<file path="src/rtl/keypad_scanner_if.sv">
// Pin-side bundle of the keypad scanner: matrix rows/columns plus the encoded-key strobe
// toward the code-lock decider.
interface keypad_scanner_if;
    logic [2:0] col_n;
    logic [3:0] row_n;
    logic [3:0] Code_1;
    logic       Valid_1;
    logic       key_held;

    modport master (input col_n, output row_n, output Code_1, output Valid_1, output key_held);
    modport slave  (output col_n, input row_n, input Code_1, input Valid_1, input key_held);
endinterface

</file>
<file path="src/rtl/keypad_scanner.sv">
// 4x3 matrix keypad scanner: row scan, column synchronisation, press/release debounce and
// key encoding. Emits exactly one Valid_1 strobe per debounced press, no auto-repeat.
module keypad_scanner #(
    parameter int unsigned SCAN_DIV     = 4,
    parameter int unsigned DEBOUNCE_CNT = 3
) (
    input  logic             clk,
    input  logic             reset_1,
    keypad_scanner_if.master kp
);
    localparam int unsigned TMR_W = (SCAN_DIV > 1) ? $clog2(SCAN_DIV) : 1;
    localparam int unsigned CNT_W = $clog2(DEBOUNCE_CNT + 1);
    localparam bit ACCEPT_ON_FIRST = (DEBOUNCE_CNT <= 1);

    typedef enum logic [1:0] {SCAN = 2'd0, DEBOUNCE = 2'd1, HOLD = 2'd2} state_t;

    state_t           state, state_nxt;
    logic [2:0]       col_s1, col_s2;
    logic [TMR_W-1:0] timer, timer_nxt;
    logic [1:0]       row_idx, row_idx_nxt;
    logic [3:0]       row_drv, row_drv_nxt;
    logic [2:0]       cand, cand_nxt;
    logic [CNT_W-1:0] stable_cnt, stable_nxt, stable_inc;
    logic [CNT_W-1:0] rel_cnt, rel_nxt, rel_inc;
    logic [3:0]       code, code_nxt;
    logic             valid, valid_nxt, held, held_nxt;
    logic             tick, single, cand_match, cand_high;
    logic             scan_hit, accept, drop, release_done, advance;

    function automatic logic [3:0] encode(input logic [1:0] r, input logic [2:0] pat);
        logic [3:0] c;
        case (pat)
            3'b110:  c = 4'd0;
            3'b101:  c = 4'd1;
            default: c = 4'd2;
        endcase
        if (r == 2'd3) begin
            case (c)
                4'd0:    return 4'd10;
                4'd1:    return 4'd0;
                default: return 4'd11;
            endcase
        end
        return {2'b00, r} * 4'd3 + c + 4'd1;
    endfunction

    // Sample decode and the events that steer both the FSM and the datapath
    assign tick         = (timer == TMR_W'(SCAN_DIV - 1));
    assign single       = (col_s2 == 3'b110) || (col_s2 == 3'b101) || (col_s2 == 3'b011);
    assign cand_match   = (col_s2 == cand);
    assign cand_high    = ((~col_s2 & ~cand) == 3'b000);
    assign stable_inc   = stable_cnt + CNT_W'(1);
    assign rel_inc      = rel_cnt + CNT_W'(1);
    assign scan_hit     = tick && (state == SCAN) && single;
    assign drop         = tick && (state == DEBOUNCE) && !cand_match;
    assign accept       = (scan_hit && ACCEPT_ON_FIRST) ||
                          (tick && (state == DEBOUNCE) && cand_match &&
                           (stable_inc >= CNT_W'(DEBOUNCE_CNT)));
    assign release_done = tick && (state == HOLD) && cand_high &&
                          (rel_inc >= CNT_W'(DEBOUNCE_CNT));
    assign advance      = (tick && (state == SCAN) && !single) || drop || release_done;

    always_ff @(posedge clk) begin
        if (reset_1) state <= SCAN;
        else         state <= state_nxt;
    end

    always_comb begin
        state_nxt = state;
        if (accept)                    state_nxt = HOLD;
        else if (scan_hit)             state_nxt = DEBOUNCE;
        else if (drop || release_done) state_nxt = SCAN;
    end

    always_comb begin
        timer_nxt   = tick ? '0 : timer + TMR_W'(1);
        row_idx_nxt = advance ? row_idx + 2'd1 : row_idx;
        row_drv_nxt = ~(4'b0001 << row_idx_nxt);
        cand_nxt    = scan_hit ? col_s2 : cand;
        stable_nxt  = stable_cnt;
        rel_nxt     = rel_cnt;
        code_nxt    = code;
        valid_nxt   = 1'b0;
        held_nxt    = held;
        if (tick) begin
            case (state)
                SCAN:     stable_nxt = scan_hit ? CNT_W'(1) : '0;
                DEBOUNCE: stable_nxt = cand_match ? stable_inc : '0;
                HOLD:     rel_nxt    = cand_high ? rel_inc : '0;
                default:  stable_nxt = '0;
            endcase
        end
        if (accept) begin
            code_nxt   = encode(row_idx, cand_nxt);
            valid_nxt  = 1'b1;
            held_nxt   = 1'b1;
            stable_nxt = '0;
            rel_nxt    = '0;
        end
        if (release_done) begin
            held_nxt = 1'b0;
            rel_nxt  = '0;
        end
    end

    always_ff @(posedge clk) begin
        if (reset_1) begin
            col_s1     <= 3'b000;
            col_s2     <= 3'b000;
            timer      <= '0;
            row_idx    <= 2'd0;
            row_drv    <= 4'b1110;
            cand       <= 3'b000;
            stable_cnt <= '0;
            rel_cnt    <= '0;
            code       <= 4'b0000;
            valid      <= 1'b0;
            held       <= 1'b0;
        end else begin
            col_s1     <= kp.col_n;
            col_s2     <= col_s1;
            timer      <= timer_nxt;
            row_idx    <= row_idx_nxt;
            row_drv    <= row_drv_nxt;
            cand       <= cand_nxt;
            stable_cnt <= stable_nxt;
            rel_cnt    <= rel_nxt;
            code       <= code_nxt;
            valid      <= valid_nxt;
            held       <= held_nxt;
        end
    end

    assign kp.row_n    = row_drv;
    assign kp.Code_1   = code;
    assign kp.Valid_1  = valid;
    assign kp.key_held = held;
endmodule

</file>
<file path="src/flat_wrapper.sv">
// flat-port wrapper written by rule: the top's interface ports become plain ports
module keypad_scanner_flat 
#(
    parameter int unsigned SCAN_DIV     = 4,
    parameter int unsigned DEBOUNCE_CNT = 3
)
  (clk, reset_1, kp_col_n, kp_row_n, kp_Code_1, kp_Valid_1, kp_key_held);
  keypad_scanner_if kp_i ();
  input  logic clk;
  input  logic reset_1;
  input wire logic [$bits(kp_i.col_n)-1:0] kp_col_n;
  output wire logic [$bits(kp_i.row_n)-1:0] kp_row_n;
  output wire logic [$bits(kp_i.Code_1)-1:0] kp_Code_1;
  output wire logic [$bits(kp_i.Valid_1)-1:0] kp_Valid_1;
  output wire logic [$bits(kp_i.key_held)-1:0] kp_key_held;
  assign kp_i.col_n = kp_col_n;
  assign kp_row_n = kp_i.row_n;
  assign kp_Code_1 = kp_i.Code_1;
  assign kp_Valid_1 = kp_i.Valid_1;
  assign kp_key_held = kp_i.key_held;
  keypad_scanner #(.SCAN_DIV(SCAN_DIV), .DEBOUNCE_CNT(DEBOUNCE_CNT)) u_core (.clk(clk), .reset_1(reset_1), .kp(kp_i));
endmodule
</file>
<file path="config.mk">
export PLATFORM = ihp-sg13g2
export DESIGN_NAME = keypad_scanner_flat
export DESIGN_NICKNAME = d
export VERILOG_FILES = /design/src/rtl/keypad_scanner_if.sv /design/src/rtl/keypad_scanner.sv /design/src/flat_wrapper.sv
export SDC_FILE = /design/constraint.sdc
export NUM_CORES = 1
export LEC_CHECK = 0
export BUFFER_PORTS_ARGS = -buffer_cell sg13g2_buf_2
export CORE_ASPECT_RATIO = 1.2
export CORE_UTILIZATION = 35
export CTS_CLUSTER_DIAMETER = 60
export DETAILED_ROUTE_END_ITERATION = 8
export GPL_TIMING_DRIVEN = 0
export PLACE_DENSITY = 0.53
export SLEW_MARGIN = 25
export SYNTH_ARGS = -nofsm -noshare
export SYNTH_HDL_FRONTEND = slang
export SYNTH_SLANG_ARGS = --single-unit
</file>
<file path="constraint.sdc">
create_clock -name clk -period 2.1 [get_ports clk]
set_input_delay 0.21 -clock clk [delete_from_list [all_inputs] [get_ports clk]]
set_output_delay 0.21 -clock clk [all_outputs]
set_load 0.005 [all_outputs]
</file>
Word level (Yosys, flattened, before mapping)
Cells that the tools add are included.
{"block": "totals", "reg_bits": 29, "input_bits": 5, "out_inout_bits": 10, "wordCells": 84}
{"block": "op_classes", "n_addsub": 6, "n_mul": 1, "n_lt_le_gt_ge": 2, "eq_ne": 11, "shift": 1, "muxes": 17, "n_bitwise": 5, "n_reduce_logical": 28}
{"cell": "3-bit == test, second input constant", "count": 4}
{"cell": "2-bit two-way mux", "count": 6}
{"cell": "4-bit two-way mux", "count": 3}
{"cell": "1-bit logical AND", "count": 10}
{"cell": "2-bit by 1-bit adder with 2-bit output, second input constant", "count": 4}
{"cell": "4-bit case mux with 2 select lines", "count": 1}
{"cell": "2-bit == test, second input constant", "count": 3}
{"cell": "3-bit NOT", "count": 2}
{"cell": "2-bit case mux with 3 select lines", "count": 1}
{"cell": "2-bit OR reduction", "count": 3}
{"cell": "1-bit logical OR", "count": 5}
{"cell": "4-bit by 1-bit adder with 4-bit output, second input constant", "count": 1}
{"cell": "4-bit adder", "count": 1}
{"cell": "4-bit by 1-bit == test with 1-bit output, second input constant", "count": 1}
{"cell": "2-bit >= comparator, second input constant", "count": 2}
{"cell": "4-bit zero test", "count": 1}
{"cell": "2-bit by 2-bit multiplier with 4-bit output, second input constant", "count": 1}
{"cell": "1-bit two-way mux", "count": 4}
{"cell": "4-bit NOT", "count": 1}
{"cell": "2-bit case mux with 2 select lines", "count": 1}
{"cell": "2-bit AND reduction", "count": 2}
{"cell": "1-bit by 2-bit left shift with 4-bit output, first input constant", "count": 1}
{"cell": "3-bit bitwise AND", "count": 1}
{"cell": "3-bit by 2-bit == test with 1-bit output, second input constant", "count": 1}
{"cell": "other kinds (10)", "count": 11}

Logic depth before layout (Yosys ltp)
Gate-level depths: netlist of the first run.
{"block": "depth", "ltp_word": 12, "depth_mapped": 7, "mapped_depth_nobuf": 5}

Worst setup path after synthesis of the first run
OpenSTA, ideal clock, no wires.
{"block": "synth_path", "path_type": "reg-to-reg", "start": "reg u_core.col_s2[0]", "end": "reg u_core.row_drv[1], in the netlist u_core.kp.row_n[1]", "t_arrival_ns": 0.998, "t_required_ns": 1.976, "path_slack_ns": 0.978, "path_stages_with_launch": 7, "path_buffers": 1, "synth_period_minus_slack_ns": 1.122, "cell_sequence": "dfrbpq_1 > buf_16 > xor2_1 > or3_1 > a22oi_1 > a21oi_2 > or4_1"}
{"block": "synth_via", "elab_chain_cells": 10, "word_cells_on_any_way": 20, "classes_between": "eq/ne (4); shift (1); mux (1); bitwise (3); reduce/logical (11)"}
{"element": "start: declaration", "line": "keypad_scanner.sv:18", "source": "logic [2:0] col_s1, col_s2;"}
{"element": "start signal: assignment", "line": "keypad_scanner.sv:121", "source": "col_s2 <= col_s1;"}
{"element": "3-bit == test", "line": "keypad_scanner.sv:49", "source": "assign single = (col_s2 == 3'b110) || (col_s2 == 3'b101) || (col_s2 == 3'b011);"}
{"element": "1-bit logical OR (2 in series)", "line": "keypad_scanner.sv:49"}
{"element": "1-bit zero test", "line": "keypad_scanner.sv:61", "source": "assign advance = (tick && (state == SCAN) && !single) || drop || release_done;"}
{"element": "1-bit logical AND", "line": "keypad_scanner.sv:61"}
{"element": "1-bit logical OR", "line": "keypad_scanner.sv:61"}
{"element": "1-bit logical OR *", "line": "keypad_scanner.sv:61"}
{"element": "2-bit two-way mux *", "line": "keypad_scanner.sv:77", "source": "row_idx_nxt = advance ? row_idx + 2'd1 : row_idx;"}
{"element": "1-bit by 2-bit left shift with 4-bit output *", "line": "keypad_scanner.sv:78", "source": "row_drv_nxt = ~(4'b0001 << row_idx_nxt);"}
{"element": "4-bit NOT *", "line": "keypad_scanner.sv:78"}
{"element": "end signal: assignment", "line": "keypad_scanner.sv:124", "source": "row_drv <= row_drv_nxt;"}
{"element": "end: declaration", "line": "keypad_scanner.sv:21", "source": "logic [3:0] row_drv, row_drv_nxt;"}
Mark *: on every way between the ends. The rest lies on a longest branch, timed or not.
A chain may end at the register's enable or synchronous reset.

Final worst setup path of the first run
Ends and elaborated chain as after synthesis.

==> results of run 1 <==
state kept, by name, summed over array words and instances (netlist names):
name                cells
u_core.col_s2           3
u_core.cand             3
u_core.timer            2
u_core.stable_cnt       2
u_core.kp.Valid_1       1
u_core.kp.key_held      1
u_core.row_idx          2
u_core.kp.row_n         4
u_core.state            2
u_core.rel_cnt          2
u_core.kp.Code_1        4
u_core.col_s1           3
per-layer routing:
layer | GRT usage | wire, microns | up-vias
Metal1 | - | - | 717
Metal4 | 0.00273 | 151 | 0
Metal2 | 0.130 | 2700 | 516
Metal5 | 0 | 0 | -
Metal3 | 0.0661 | 1900 | 23
cell type report:
type                    instances  area (sq um)  area share
multi-input cells             124          1290       0.376
clock inverters                 3          16.3     0.00475
inverters                      10          54.4      0.0158
repair buffers                 19           161      0.0470
plain buffers                   9           149      0.0433
flip-flops and latches         29          1420       0.413
clock buffers                   9           131      0.0380
tie cells                      29           210      0.0612
cell usage after synthesis (all sizes together):
cell / n
and3: 2
and2: 6
a21o: 3
or3: 5
nand2: 12
a221oi: 6
or2: 3
or4: 3
dfrbpq: 29
nand3b: 5
o21ai: 6
nand3: 5
nor4: 4
xnor2: 1
mux2: 5
nor2b: 10
nand4: 3
tiehi: 1
buf: 9
nor3: 7
nand2b: 2
a22oi: 2
a21oi: 12
inv: 10
nor2: 17
xor2: 5
power by group:
| group | switching [mW] | internal, mW |
|---|---|---|
| clock | 0.132 | 0.160 |
| sequential | 0.00872 | 0.761 |
| combinational | 0.0391 | 0.0308 |
| total | 0.180 | 0.953 |
worst min path at each step:
stage	start	endpoint	slack (ps)	cells after the start
floorplan	u_core.col_s1[0]	u_core.col_s2[0]	250	1
global placement	u_core.col_s1[0]	u_core.col_s2[0]	250	1
detailed placement	u_core.col_s1[0]	u_core.col_s2[0]	250	1
CTS	reset_1	u_core.kp.Code_1[2]	120	2
global route	reset_1	u_core.kp.Code_1[2]	110	2
finish	reset_1	u_core.kp.Code_1[2]	130	2
cell families (layout without fill, tap and decap cells):
kind of cell | count (synthesis) | in the layout
AND/OR/NAND/NOR | 84 | 84
AO/OA/AOI/OAI | 29 | 29
other | 1 | 29
buffers and inverters | 19 | 50
multiplexers | 5 | 5
XOR/XNOR | 6 | 6
flip-flops | 29 | 29
worst register-to-register path, stage by stage (launching register included):
cell,delay [ps]
dfrbpq_1,220
buf_16,90
buf_1,170
xor2_1,140
or3_1,170
a22oi_1,210
a21oi_2,140
or4_1,200
metrics by stage:
step	hold WS [ps]	utilization
4_1_cts	120	0.421
2_1_floorplan	246	-
5_1_grt	106	0.421
3_5_place_dp	250	0.403
6_report	130	0.421
3_3_place_gp	248	0.398
==> impl_metrics.toml, run 1 <==
[status]
status = "complete, no violations"

[clock_tree]
clock-sinks = 29
cts_hold_buffers = 0
cts_root_buffer = "buf_4"
clk_latency_ps = 220
cts_setup_buffers = 0
cts.path.max_buffers = 2
cts_resized = 0
cts_tree = "done"
numCtsBuffers = 9
htreeDepth = 3
path_clk_slew_ps = 40

[route]
wl_per_cell_microns = 20.5
wirelength_mm = 4.75
dr_total_vias = 1256
drt-initial-drc-count = 87
drc = 0
final_antenna_net_count = 0
viasPerCell = 5.41
drt_pass1_iterations = 4

[synth]
synth_compound_area_frac = 0.108
synthDistinctLibCells = 36
synth_area_sq_mm = 0.00292
synthMuxAreaShare = 0.0316
synth_comb_area_leader = "simple AND/OR/NAND/NOR gates"
synth_seq_area_share = 0.486
synth_top_area_cell = "dfrbpq_1"
syn_area_per_cell_sq_um = 16.9
synthCells = 173
ys_warn_count = 1
synth_xor_area_frac = 0.0298
netlist.area_leader.share = 0.486
ys_top_cells_by_area = "dfrbpq_1 (49%), nor2_1 (4.2%), a21oi_1 (3.4%), a221oi_1 (3.0%), nor2b_1 (2.8%)"
ys_ff_latch = 29
synthSimpleGateAreaFrac = 0.273

[setup_path]
worst_path_max_delay_cell = "dfrbpq_1"
end_kind = "flop"
crit_type = "flop to flop"
start_kind = "flop"
reg2regPathDepth = 7
r2r-end = "u_core.kp.row_n[1]"
reg2reg_setup_slack_ps = 650
cp_max_fo = 8
worst-path-stages = 7
cp_top_family = "simple AND/OR/NAND/NOR gates"
crit_arrival_ps = 1550
regToRegStartpoint = "u_core.col_s2[0]"
worst_ep_required_time_ps = 2200
crit_path_end = "u_core.kp.row_n[1]"
crit_chain = "buf_16, buf_1, xor2_1, or3_1, a22oi_1, a21oi_2, or4_1"
crit_path_start = "u_core.col_s2[0]"
cp_num_buf_inv = 2
crit_path_max_incr_delay_ps = 220

[job]
max-cap-violations = 0

[floorplan]
dieArea_sq_mm = 0.0160
initial_utilization = 0.358
die_x_microns = 118
num_tap_cells = 0
io_pins = 15
num_rows = 26
die_h_microns = 135
core_area_sq_mm = 0.00816

[place]
dp.cells = 220
placed_area_sq_mm = 0.00329
portBuffers = 13
routabilityCongestion = 0.454
pre_cts_ws_ps = 663
hpwl_mm = 3.68

[power_and_ir_drop]
p_leak_nw = 305
power_per_cell_area_mw_per_mm2 = 330
peakVddDrop_mv = 2.08
total_power_mw = 1.13

[sta]
skew_ps = 5.55
slew_headroom = 0.885
post-route-min-period_ps = 1450
max_freq_mhz = 692
slew_viol_final = 0
rsz0062_at_grt = "no"
setup_violations = 0
drv_fanout = 0
final.setup.tns_ps = 0
finalHoldViolations = 0
timing.final.crit_share = 0.688
max_slew.worst_pin.slew_ps = 288
fin_ws_ps = 655

[min_path]
hold_class = "primary input to flop"

[cells_and_area]
layout_common_cells = "dfrbpq_1 (29), tiehi (29), nor2_1 (17)"
design_area_sq_mm = 0.00344
antenna_cells = 0
fillers = 533
stdcell_count = 232
syn_to_final_growth_pct = 17.5
nets = 236
drive_above_1_share = 0.151

[global_route]
grt_pass1_vias = 1289
grt_max_degree = 9
overflow = 0
antenna_found_initial = 0
grt_pass1_wl_mm = 7.91
grt.total_usage = 0.0474
No activity file was read; power rests on OpenSTA's default activity.
==> run 2, diff against run 1 <==
ABC_AREA = 1   (was not set)
PLACE_DENSITY = 0.54   (was 0.53)
clock period = 1.35 ns   (was 2.1 ns; I/O delays follow)
==> impl_metrics.toml, run 2 <==
[floorplan]
die_h_microns = 128
dieArea_sq_mm = 0.0143
num_rows = 24
io_pins = 15
core_area_sq_mm = 0.00697
die_x_microns = 112
num_tap_cells = 0
initial_utilization = 0.360

[setup_path]
cp_top_family = "simple AND/OR/NAND/NOR gates"
cp_max_fo = 4
crit_arrival_ps = 1370
reg2regPathDepth = 11
worst_path_max_delay_cell = "dfrbpq_2"
r2r-end = "u_core.kp.Code_1[0]"
regToRegStartpoint = "u_core.state[0]"
crit_chain = "inv_2, nand2_1, nor2_2, buf_2, nand4_1, nand2_2, nand3_1, nor2_1, nor2_1, o21ai_1, nand2_1"
crit_type = "flop to flop"
end_kind = "flop"
crit_path_max_incr_delay_ps = 200
start_kind = "flop"
reg2reg_setup_slack_ps = 70
cp_num_buf_inv = 2
worst_ep_required_time_ps = 1450

[clock_tree]
clk_latency_ps = 220
cts.path.max_buffers = 2
htreeDepth = 3
cts_tree = "done"
numCtsBuffers = 9
cts_root_buffer = "buf_4"
clock-sinks = 29
path_clk_slew_ps = 40

[global_route]
overflow = 0
antenna_found_initial = 0
grt.total_usage = 0.0415
grt_pass1_vias = 1066
grt_pass1_wl_mm = 6.18
grt_max_degree = 9

[sta]
drv_fanout = 0
post-route-min-period_ps = 1280
max_slew.worst_pin.slew_ps = 170
skew_ps = 6.32
timing.final.crit_share = 0.945
slew_headroom = 0.932
max_freq_mhz = 784
setup_violations = 0
slew_viol_final = 0
final.setup.tns_ps = 0
finalHoldViolations = 0

[synth]
netlist.area_leader.share = 0.567
ys.flop_type = "dfrbpq_1"
ys_top_cells_by_area = "dfrbpq_1 (57%), nand2_1 (9.6%), nor2_1 (4.3%), nor2b_1 (3.6%), xnor2_1 (3.5%)"
synth_commonest_cells = "nand2_1 (33), dfrbpq_1 (29), nor2_1 (15), inv_1 (12), nor2b_1 (10)"
ys_ff_latch = 29
yosys.cell_count.top_type = "nand2_1"
synth_top_area_cell = "dfrbpq_1"
synthDistinctLibCells = 20
synthCells = 155
ys_warn_count = 1
synth_seq_area_share = 0.567
syn_area_per_cell_sq_um = 16.2
synth_area_sq_mm = 0.00251

[cells_and_area]
antenna_cells = 0
syn_to_final_growth_pct = 25.1
fillers = 444
drive_above_1_share = 0.229
stdcell_count = 223
final_common_cell = "tiehi"
layout_common_cells = "tiehi (29), nand2_1 (27), dfrbpq_1 (25)"
nets = 227

[status]
status = "complete, no violations"

[place]
routabilityCongestion = 0.454
dp.cells = 198
hpwl_mm = 2.89
portBuffers = 14

[route]
final_antenna_net_count = 0
wirelength_mm = 3.96
dr_total_vias = 1124
drc = 0
wl_per_cell_microns = 17.8
drt_pass1_iterations = 4
drt-initial-drc-count = 74
viasPerCell = 5.04

[min_path]
hold_class = "primary input to flop"
min_path_cells = 2
hold_end = "u_core.col_s1[2]"
hold_start = "kp_col_n[2]"

[job]
max-cap-violations = 0

[power_and_ir_drop]
total_power_mw = 1.71
p_leak_nw = 247
power_per_cell_area_mw_per_mm2 = 546
peakVddDrop_mv = 4.08
run 2: through the flow:
step                utilization  setup slack, ps  area (sq um)  hold WS, ps
floorplan                     -              212          2710          193
global placement          0.407             16.3          2840          248
detailed placement        0.408            -39.8          2840          249
CTS                       0.433             6.70          3020         57.2
global route              0.450            -18.6          3140         36.8
finish                    0.450             74.4          3140         67.9
run 2: repair_timing:
| action | CTS | global route |
|---|---|---|
| gates resized for setup | 0 | 15 |
| hold buffers | 0 | 0 |
| setup buffers | 4 | 9 |
| setup endpoints to repair | 6 | 10 |
| pin swaps | 2 | 12 |
run 2: layout make-up:
type	instances	area (sq um)	share of cell area
buffer	1	7.26	0.00231
clock buffer	9	131	0.0417
clock inverter	3	16.3	0.00521
inverter	14	79.8	0.0255
multi-input combinational	110	1030	0.329
sequential	29	1430	0.455
tie	29	210	0.0671
timing repair buffer	28	232	0.0741
run 2: kinds of logic after synthesis:
logic type,Yosys count,synth area share
compound gates,13,0.0471
buf+inv,15,0.0348
flops,29,0.567
other cells,1,0.00290
xor+xnor,8,0.0463
simple gates,89,0.302
run 2: per-layer routing:
layer   routed length (microns)  up-vias  global-route usage  share of wire
Metal3                     1540       12              0.0611           0.39
Metal2                     2340      482               0.111           0.59
Metal4                       79        0                   0          0.020
Metal1                        -      630                   -              -
Metal5                        0        -                   0              0
run 2: worst max path at each step:
stage / start / end / depth (start not counted) / slack [ps]
final: u_core.state[0] / u_core.kp.Code_1[0] / 11 / 70
after CTS: u_core.timer[0] / u_core.kp.row_n[1] / 9 / 7
after global routing: u_core.state[0] / u_core.kp.Code_1[0] / 11 / -20
after floorplan: u_core.col_s2[0] / u_core.kp.Code_1[3] / 11 / 210
after global placement: u_core.col_s2[0] / u_core.kp.Code_1[3] / 11 / 20
after detailed placement: u_core.col_s2[0] / u_core.kp.Code_1[3] / 11 / -40
run 2: worst reg2reg max path, delay by kind of cell, from the launching register on:
| kind | cells | stage delay, ps |
|---|---|---|
| AOI/OAI and AO/OA | 1 | 40 |
| buffers and inverters | 2 | 160 |
| DFF | 1 | 200 |
| and+or+nand+nor | 8 | 750 |
run 2: power by group:
part | total, mW | switching (mW) | internal (mW)
registers | 1.19 | 0.0107 | 1.18
clock network | 0.458 | 0.208 | 0.250
logic | 0.0674 | 0.0416 | 0.0258
total | 1.71 | 0.261 | 1.45
==> run 3, diff against run 2 <==
RECOVER_POWER = 25   (was not set)
==> impl_metrics.toml, run 3 (synthesis gave the netlist of run 2 again) <==
[status]
status = "complete, no violations"

[sta]
max_freq_mhz = 784
slew_headroom = 0.932
fin_hold_ws_ps = 67.9
timing.final.crit_share = 0.945
post-route-min-period_ps = 1280
fin_ws_ps = 74.3
final.setup.tns_ps = 0
drv_fanout = 0
max_slew.worst_pin.slew_ps = 170
setup_violations = 0
slew_viol_final = 0
finalHoldViolations = 0
skew_ps = 6.32

[place]
dp.cells = 198
portBuffers = 14
hpwl_mm = 2.89
placed_area_sq_mm = 0.00284
routabilityCongestion = 0.454
pre_cts_ws_ps = -39.8

[cells_and_area]
fin_util = 0.450
design_area_sq_mm = 0.00313
stdcell_count = 223
antenna_cells = 0
nets = 227
drive_above_1_share = 0.224
syn_to_final_growth_pct = 25.1
final_common_cell = "tiehi"
layout_common_cells = "tiehi (29), nand2_1 (27), dfrbpq_1 (25)"

[setup_path]
crit_arrival_ps = 1370
cp_max_fo = 4
end_kind = "flop"
r2r-end = "u_core.kp.Code_1[0]"
worst_ep_required_time_ps = 1450
reg2regPathDepth = 11
crit_type = "flop to flop"
start_kind = "flop"
reg2reg_setup_slack_ps = 70
regToRegStartpoint = "u_core.state[0]"

[route]
drc = 0
wl_per_cell_microns = 17.8
viasPerCell = 5.03
final_antenna_net_count = 0
wirelength_mm = 3.96
drt-initial-drc-count = 74
drt_pass1_iterations = 4
dr_total_vias = 1122

[power_and_ir_drop]
p_sw_mw = 0.261
p_leak_nw = 247
p_clk_frac = 0.268
pwr-share-seq = 0.693
power_per_cell_area_mw_per_mm2 = 546
combPwrFrac = 0.039
peakVddDrop_mv = 4.08
total_power_mw = 1.71
sw_frac_of_total = 0.152
p_int_mw = 1.45

[floorplan]
dieArea_sq_mm = 0.0143
num_rows = 24
die_x_microns = 112
io_pins = 15
num_tap_cells = 0
initial_utilization = 0.360
die_h_microns = 128
core_area_sq_mm = 0.00697

[min_path]
hold_end = "u_core.col_s1[2]"
hold_start = "kp_col_n[2]"
hold_class = "primary input to flop"
min_path_cells = 2

[global_route]
grt_pass1_wl_mm = 6.18
overflow = 0
antenna_found_initial = 0
grt_max_degree = 9
grt.total_usage = 0.0415
grt_pass1_vias = 1066

[clock_tree]
cts_root_buffer = "buf_4"
cts.path.max_buffers = 2
htreeDepth = 3
clk_latency_ps = 220
path_clk_slew_ps = 40
numCtsBuffers = 9
cts_hold_buffers = 0
clock-sinks = 29
cts_tree = "done"

[job]
max-cap-violations = 0
[run 3: cell type report]
class | count | area, sq um
sequential | 29 | 1430
clock inverter | 3 | 16.3
timing repair buffer | 28 | 230
multi-input combinational | 110 | 1030
buffer | 1 | 7.26
clock buffer | 9 | 131
tie | 29 | 210
fill | 445 | 3830
inverter | 14 | 79.8
[run 3: power by group through the flow]
stage | clock network (mW) | logic (mW) | registers, mW
3_3_place_gp | 0 | 0.0585 | 1.20
4_1_cts | 0.476 | 0.0606 | 1.18
3_5_place_dp | 0 | 0.0602 | 1.20
5_1_grt | 0.519 | 0.0768 | 1.19
6_report | 0.458 | 0.0674 | 1.19
2_1_floorplan | 0 | 0.0432 | 1.19
[run 3: worst max-delay path: stages, from the launching register on]
cell and delay (ps):
dfrbpq_2 200, inv_2 50, nand2_1 70, nor2_2 100, buf_2 110, nand4_1 160
nand2_2 90, nand3_1 150, nor2_1 80, nor2_1 40, o21ai_1 40, nand2_1 60
[run 3: timing repair]
item	4_1_cts	5_1_grt
gates resized for setup	0	15
setup endpoints to repair	6	10
pin swaps	2	12
gates cloned	0	0
setup buffers	4	9
[run 3: worst max path at each step]
stage                                to  cells past startpoint              from  slack (ps)
finish              u_core.kp.Code_1[0]                     11   u_core.state[0]          70
global route        u_core.kp.Code_1[0]                     11   u_core.state[0]         -20
CTS                  u_core.kp.row_n[1]                      9   u_core.timer[0]           7
detailed placement  u_core.kp.Code_1[3]                     11  u_core.col_s2[0]         -40
global placement    u_core.kp.Code_1[3]                     11  u_core.col_s2[0]          20
floorplan           u_core.kp.Code_1[3]                     11  u_core.col_s2[0]         210
[run 3: layer usage]
| layer | wire, microns | GRT usage | vias to the layer above |
|---|---|---|---|
| Metal4 | 79 | 0 | 0 |
| Metal5 | 0 | 0 | - |
| Metal3 | 1540 | 0.0611 | 12 |
| Metal1 | - | - | 629 |
| Metal2 | 2340 | 0.111 | 481 |
